===== config.mk =====
export PLATFORM = asap7
export DESIGN_NAME = lif_n_core
export DESIGN_NICKNAME = d
export VERILOG_FILES = /design/src/rtl/lif_n_core_pkg.sv /design/src/rtl/lif_n_core_spike_fifo.sv /design/src/rtl/lif_n_core.sv
export SDC_FILE = /design/constraint.sdc
export NUM_CORES = 2
export LEC_CHECK = 0
export ABC_AREA = 0
export BUFFER_PORTS_ARGS = -buffer_cell BUFx2_ASAP7_75t_R
export CAP_MARGIN = 0
export CELL_PAD_IN_SITES_DETAIL_PLACEMENT = 1
export CELL_PAD_IN_SITES_GLOBAL_PLACEMENT = 1
export CORE_ASPECT_RATIO = 0.75
export CORE_UTILIZATION = 48
export CORNER = WC
export CTS_BUF_LIST = BUFx2_ASAP7_75t_R
export CTS_CLUSTER_DIAMETER = 10
export CTS_CLUSTER_SIZE = 14
export DETAILED_ROUTE_END_ITERATION = 16
export PLACE_DENSITY_LB_ADDON = 0.25
export SYNTH_ARGS = -nofsm -noshare
export SYNTH_HDL_FRONTEND = slang
export SYNTH_MEMORY_MAX_BITS = 65536
export SYNTH_SLANG_ARGS = --single-unit

===== constraint.sdc =====
# times in ps, capacitances in fF
create_clock -name clk_i -period 1230 [get_ports clk_i]
set_input_delay 184.5 -clock clk_i [delete_from_list [all_inputs] [get_ports clk_i]]
set_output_delay 184.5 -clock clk_i [all_outputs]
set_load 1 [all_outputs]

===== src/rtl/lif_n_core_pkg.sv =====
// Shared constants, FSM state codes and datapath typedefs for the LIF neuron core.
package n_core_pkg;

  localparam int DEF_PRESYN     = 32;
  localparam int DEF_POSTSYN    = 32;
  localparam int DEF_SPIKE_W    = 8;
  localparam int DEF_Q_AW       = 5;
  localparam int DEF_WEIGHT_W   = 4;
  localparam int DEF_VMEM_W     = 16;
  localparam int DEF_THRESHOLD  = 48;
  localparam int DEF_LEAK_SHIFT = 4;

  typedef logic [1:0] state_t;

  localparam state_t IDLE  = 2'd0;
  localparam state_t FETCH = 2'd1;
  localparam state_t ACCUM = 2'd2;
  localparam state_t LEAK  = 2'd3;

  typedef logic signed [DEF_VMEM_W-1:0] vmem_t;
  typedef logic [DEF_WEIGHT_W-1:0]      weight_t;

endpackage


===== src/rtl/lif_n_core_spike_fifo.sv =====
// First-word-fall-through spike index queue with synchronous clear.
module spike_fifo #(
  parameter int SPIKE_W = 8,
  parameter int Q_AW    = 5
) (
  input  logic               clk,
  input  logic               rst_n,
  input  logic               clr,
  input  logic               wr,
  input  logic [SPIKE_W-1:0] w_data,
  input  logic               rd,
  output logic [SPIKE_W-1:0] r_data,
  output logic               empty,
  output logic               full
);

  localparam int DEPTH = 1 << Q_AW;

  logic [SPIKE_W-1:0] mem [DEPTH];
  logic [Q_AW-1:0]    wr_ptr;
  logic [Q_AW-1:0]    rd_ptr;
  logic [Q_AW:0]      count;
  logic               do_rd;
  logic               do_wr;

  assign empty  = (count == '0);
  assign full   = (count == (Q_AW+1)'(DEPTH));
  assign do_rd  = rd && !empty;
  // A pop in the same cycle frees a slot, so a full queue still accepts rd+wr.
  assign do_wr  = wr && (!full || do_rd);
  assign r_data = empty ? '0 : mem[rd_ptr];

  always_ff @(posedge clk or negedge rst_n) begin
    if (!rst_n) begin
      wr_ptr <= '0;
      rd_ptr <= '0;
      count  <= '0;
    end else if (clr) begin
      wr_ptr <= '0;
      rd_ptr <= '0;
      count  <= '0;
    end else begin
      if (do_wr) wr_ptr <= wr_ptr + 1'b1;
      if (do_rd) rd_ptr <= rd_ptr + 1'b1;
      case ({do_wr, do_rd})
        2'b10:   count <= count + 1'b1;
        2'b01:   count <= count - 1'b1;
        default: count <= count;
      endcase
    end
  end

  always_ff @(posedge clk) begin
    if (do_wr && !clr) mem[wr_ptr] <= w_data;
  end

endmodule


===== src/rtl/lif_n_core.sv =====
// Leaky integrate-and-fire neuron core: accumulates weight columns per input spike,
// then leaks and thresholds every membrane potential once per timestep.
module lif_n_core
  import n_core_pkg::*;
#(
  parameter int PRESYN     = DEF_PRESYN,
  parameter int POSTSYN    = DEF_POSTSYN,
  parameter int SPIKE_W    = DEF_SPIKE_W,
  parameter int Q_AW       = DEF_Q_AW,
  parameter int WEIGHT_W   = DEF_WEIGHT_W,
  parameter int VMEM_W     = DEF_VMEM_W,
  parameter int THRESHOLD  = DEF_THRESHOLD,
  parameter int LEAK_SHIFT = DEF_LEAK_SHIFT
) (
  input  logic               clk_i,
  input  logic               rst_i,
  input  logic               en_core,
  input  logic               reset_L1_input_queue,
  input  logic               rd_L1_input_queue,
  input  logic               wr_L1_input_queue,
  input  logic [SPIKE_W-1:0] w_data_L1_input_queue,
  output logic [SPIKE_W-1:0] r_data_L1_input_queue,
  output logic               empty_L1_input_queue,
  output logic               full_L1_input_queue,
  input  logic               reset_L2_output_queue,
  input  logic               rd_L2_output_queue,
  output logic [SPIKE_W-1:0] r_data_L2_output_queue,
  output logic               empty_L2_output_queue,
  output logic               full_L2_output_queue,
  output logic               busy_o
);

  localparam int POST_AW = (POSTSYN > 1) ? $clog2(POSTSYN) : 1;
  localparam int PRE_AW  = (PRESYN > 1) ? $clog2(PRESYN) : 1;

  localparam logic signed [VMEM_W-1:0] VMAX = {1'b0, {(VMEM_W-1){1'b1}}};
  localparam logic signed [VMEM_W-1:0] THR  = VMEM_W'(THRESHOLD);
  localparam logic [POST_AW-1:0]       POST_LAST = POST_AW'(POSTSYN - 1);

  // Weights are preloaded from outside through the simulation hierarchy; reset leaves them intact.
  logic [WEIGHT_W-1:0]      l1_weights_mem [POSTSYN][PRESYN];
  logic signed [VMEM_W-1:0] vmem [POSTSYN];

  state_t              state;
  logic [POST_AW-1:0]  post;
  logic [PRE_AW-1:0]   pre_idx;

  logic                l1_rd;
  logic [SPIKE_W-1:0]  l1_data;
  logic                l1_empty;
  logic                l2_wr;
  logic [SPIKE_W-1:0]  l2_data;

  logic                pre_ok;
  logic                post_last;
  logic [WEIGHT_W-1:0] weight;
  logic [VMEM_W:0]     sum_ext;
  logic signed [VMEM_W-1:0] acc_sum;
  logic signed [VMEM_W-1:0] leaked;
  logic                fire;

  spike_fifo #(
    .SPIKE_W (SPIKE_W),
    .Q_AW    (Q_AW)
  ) u_l1 (
    .clk    (clk_i),
    .rst_n  (rst_i),
    .clr    (reset_L1_input_queue),
    .wr     (wr_L1_input_queue),
    .w_data (w_data_L1_input_queue),
    .rd     (l1_rd),
    .r_data (l1_data),
    .empty  (l1_empty),
    .full   (full_L1_input_queue)
  );

  spike_fifo #(
    .SPIKE_W (SPIKE_W),
    .Q_AW    (Q_AW)
  ) u_l2 (
    .clk    (clk_i),
    .rst_n  (rst_i),
    .clr    (reset_L2_output_queue),
    .wr     (l2_wr),
    .w_data (l2_data),
    .rd     (rd_L2_output_queue),
    .r_data (r_data_L2_output_queue),
    .empty  (empty_L2_output_queue),
    .full   (full_L2_output_queue)
  );

  assign r_data_L1_input_queue = l1_data;
  assign empty_L1_input_queue  = l1_empty;
  assign busy_o                = (state != IDLE);

  // Outside IDLE the core owns the L1 read port; the FIFO ignores pops when empty.
  assign l1_rd = (state == IDLE) ? rd_L1_input_queue : (state == FETCH);

  assign pre_ok    = {1'b0, l1_data} < (SPIKE_W+1)'(PRESYN);
  assign post_last = (post == POST_LAST);
  assign weight    = l1_weights_mem[post][pre_idx];

  // Weights are unsigned and potentials never go negative, so only +max saturation applies.
  assign sum_ext = {vmem[post][VMEM_W-1], vmem[post]}
                 + {{(VMEM_W+1-WEIGHT_W){1'b0}}, weight};
  assign acc_sum = (sum_ext[VMEM_W] != sum_ext[VMEM_W-1]) ? VMAX : sum_ext[VMEM_W-1:0];

  assign leaked = vmem[post] - (vmem[post] >>> LEAK_SHIFT);
  assign fire   = (leaked >= THR);

  assign l2_wr   = (state == LEAK) && fire;
  assign l2_data = SPIKE_W'(post);

  always_ff @(posedge clk_i or negedge rst_i) begin
    if (!rst_i) begin
      state   <= IDLE;
      post    <= '0;
      pre_idx <= '0;
      for (int i = 0; i < POSTSYN; i++) vmem[i] <= '0;
    end else begin
      case (state)
        IDLE: begin
          if (en_core && !l1_empty) state <= FETCH;
        end
        FETCH: begin
          if (l1_empty) begin
            state <= LEAK;
            post  <= '0;
          end else if (pre_ok) begin
            pre_idx <= l1_data[PRE_AW-1:0];
            post    <= '0;
            state   <= ACCUM;
          end
        end
        ACCUM: begin
          vmem[post] <= acc_sum;
          if (post_last) state <= FETCH;
          else           post  <= post + 1'b1;
        end
        LEAK: begin
          vmem[post] <= fire ? '0 : leaked;
          if (post_last) state <= IDLE;
          else           post  <= post + 1'b1;
        end
        default: state <= IDLE;
      endcase
    end
  end

endmodule


==> results.yml <==
global_route:
  groute.usage.overall: 0.130
  grt_pass1_vias: 46512
  overflow: 0
  grt_pass1_wl_um: 27900
  grt_max_degree: 96
placed_design:
  post-place-ws_ps: -18.9
  port_buffers: 33
  place_congestion: 0.603
  dp_hpwl_um: 12600
timing:
  layout_setup_ws_ps: -0.178
  slew_viol_final: 0
  fin_crit_sh: 1.00
  timing.slew.headroom: 0.107
  fmax_mhz: 813
  fin_crit_ps: 1230
  tightest_slew_ps: 286
  grt_setup_unrepaired: "true"
  fin_skew_ps: 32.0
  hold_ws_ps: 43.9
  setup_viol: 1
  finalHoldViolations: 0
drt:
  avgViaCountPerCell: 8.40
  wirelength_um: 19000
  drtIter0Drc: 1351
  num_vias: 53212
  drc: 0
  ant_nets: 0
  post_drt_wl_per_cell_um: 3.01
  first_pass_iters: 5
clock_network:
  path_clk_slew_ps: 77
  clockBufferDepth: 3
  cts_root_buffer: "BUFx2"
  cts_tree: "done"
  numCtsBuffers: 79
  htreeDepth: 3
  clock_latency_ps: 231
  clock_sinks: 967
yosys:
  avgSynthCellArea_um2: 0.135
  synth-seq-cells: 967
  yosys_warnings: 2
  ys_async_sr_fraction: 0.570
  yosysSeqAreaShare: 0.448
  synth_cells: 5472
  synth_area_um2: 737
  synth_cell_types: 52
  synthFlopType: "DFFASRHQNx1"
final_layout:
  multi_input_area_um2: 355
  final_cell_mix: "NAND2x1 (956), OA21x2 (787), DFFASRHQNx1 (551), TIEHIx1 (551), AO21x1 (527)"
  drive_gt1_frac: 0.309
  final_common_cell: "NAND2x1"
  nFillCells: 10197
  final_nets: 6015
  area_growth_pct: 5.69
  regArea_um2: 330
  diodes: 0
pwr:
  cellPowerDensity_nw_per_um2: 5710
  p_leak_uw: 8.30
  peakVddDrop_v: 0.00681
critical_path:
  end_kind: "register"
  crit_type: "register to register"
  cp_data_arrival_time_ps: 1416
  cp_slowest_stage_delay_ps: 130
  path_max_fanout: 16
  crit_slowest_cell: "DFFASRHQNx1"
  setup.worst_path.start: "post[2]"
  reg2reg_from: "post[2]"
  worstPathCellList: "BUFx3 > AND4x2 > BUFx2 > OA211x2 > AO21x1 > OR5x1 > OR2x2 > BUFx4f > XNOR2x2 > OA211x2 > AO21x1 > AO32x1 > BUFx3 > XNOR2x2 > NAND2x1 > OR5x2 > BUFx6f > BUFx2 > AOI21x1 > AO21x2 > BUFx6f > OA21x2"
  start_kind: "register"
  cp.required_ps: 1416
floorplan:
  rows: 125
  die-area_um2: 1700
  die_w_um: 47.3
  ioPinCount: 37
  coreArea_um2: 1530
  die_h_um: 35.9
  initial_core_util: 0.483
run_status:
  status: "complete, but fails checks"
  violations: "setup timing"
run:
  maxCapViolations: 0
hold_path:
  hp-class: "input pin to register"
  hold_start: "rd_L2_output_queue"
[per-layer routing]
metal	wire length [um]	share of wire	GRT usage	vias up
M5	277	0.015	0.0149	2
M4	2620	0.14	0.0400	211
M1	-	-	-	18827
M3	8470	0.44	0.237	3435
M7	1	0.000052	0	-
M6	0	0	0	2
M2	7680	0.40	0.352	30735
[critical path, delay by kind of cell (launching register included)]
kind            cells  cell delay (ps)
compound gates      8              380
xor+xnor            2               92
buf+inv             7              289
flops               1              130
simple gates        5              279
[worst paths after layout]
kind | end | slack, ps | cells after the start
setup reg to reg | vmem[372] | -0.2 | 22
hold reg to reg | u_l2.mem[14][0] | 76 | 1
hold / removal | u_l2.rd_ptr[0] | 44 | 4
min in group asynchronous | vmem[488] | 53 | 4
setup / recovery | vmem[372] | -0.2 | 22
max in group asynchronous | vmem[145] | 928 | 5
[cells in the mapped netlist, types with 13 or more instances]
| cell type | instances | share of area |
|---|---|---|
| DFFHQNx1 | 416 | 0.16 |
| BUFx6f | 13 | 0.0026 |
| XNOR2x2 | 31 | 0.0067 |
| INVx1 | 363 | 0.022 |
| AND2x2 | 133 | 0.016 |
| OA211x2 | 275 | 0.044 |
| BUFx2 | 392 | 0.039 |
| OR5x1 | 27 | 0.0043 |
| OR3x1 | 209 | 0.025 |
| NAND2x1 | 957 | 0.11 |
| OR4x1 | 17 | 0.0024 |
| AND4x1 | 16 | 0.0022 |
| DFFASRHQNx1 | 551 | 0.28 |
| OR2x2 | 54 | 0.0064 |
| AOI21x1 | 50 | 0.0079 |
| OA21x2 | 787 | 0.11 |
| OAI21x1 | 28 | 0.0044 |
| AND3x1 | 90 | 0.011 |
| AO33x2 | 31 | 0.0061 |
| BUFx3 | 64 | 0.0076 |
| AO32x1 | 34 | 0.0054 |
| NOR2x1 | 307 | 0.036 |
| AO21x1 | 535 | 0.063 |
[registers in the layout, summed over array words and instances, names as in the netlist, 6 cells and up]
signal and flops:
u_l1.count 6, u_l1.mem 256, u_l2.count 6, u_l2.mem 160
vmem 512
[area by class of cell]
type                            instances  area share
Multi-Input combinational cell       3665       0.456
Sequential cell                       967       0.424
Timing Repair Buffer                  360      0.0451
Tie cell                              554      0.0311
Inverter                              366      0.0214
Tap cell                              313      0.0117
Clock buffer                          100     0.00936
Clock inverter                          5    0.000767
Timing Repair inverter                  2    0.000692
[timing repair]
| action | 4_1_cts | 5_1_grt |
|---|---|---|
| setup buffers | 4 | 20 |
| pin swaps | 6 | 33 |
| hold buffers | 6 | 3 |
| cloned | 0 | 10 |
| endpoints found under the hold margin | 81 | 6 |
| setup endpoints to repair | 409 | 511 |
[where the power goes]
| group | internal (uW) | switching, uW |
|---|---|---|
| registers | 1080 | 172 |
| logic | 1340 | 1550 |
| clock network | 65.2 | 231 |
[cell families after synthesis]
logic type,share of synthesized area
xor+xnor,0.00892
buf+inv,0.0718
fa+ha+maj,0.00271
other cells,0.000119
simple gates,0.220
compound gates,0.248
flops,0.448
[metrics by stage]
step / power (uW) / std cells / area (um^2) / utilization / TNS, ps
after global placement: 4030 / 6186 / 763 / 0.500 / -1096
after CTS: 4340 / 6299 / 772 / 0.506 / 0
final: 4450 / 6332 / 779 / 0.511 / -0.178
after detailed placement: 4050 / 6186 / 763 / 0.500 / -1240
after global routing: 4590 / 6332 / 779 / 0.511 / -209
after floorplan: 3430 / 6024 / 762 / - / 0
No activity file was read; power rests on OpenSTA's default activity.
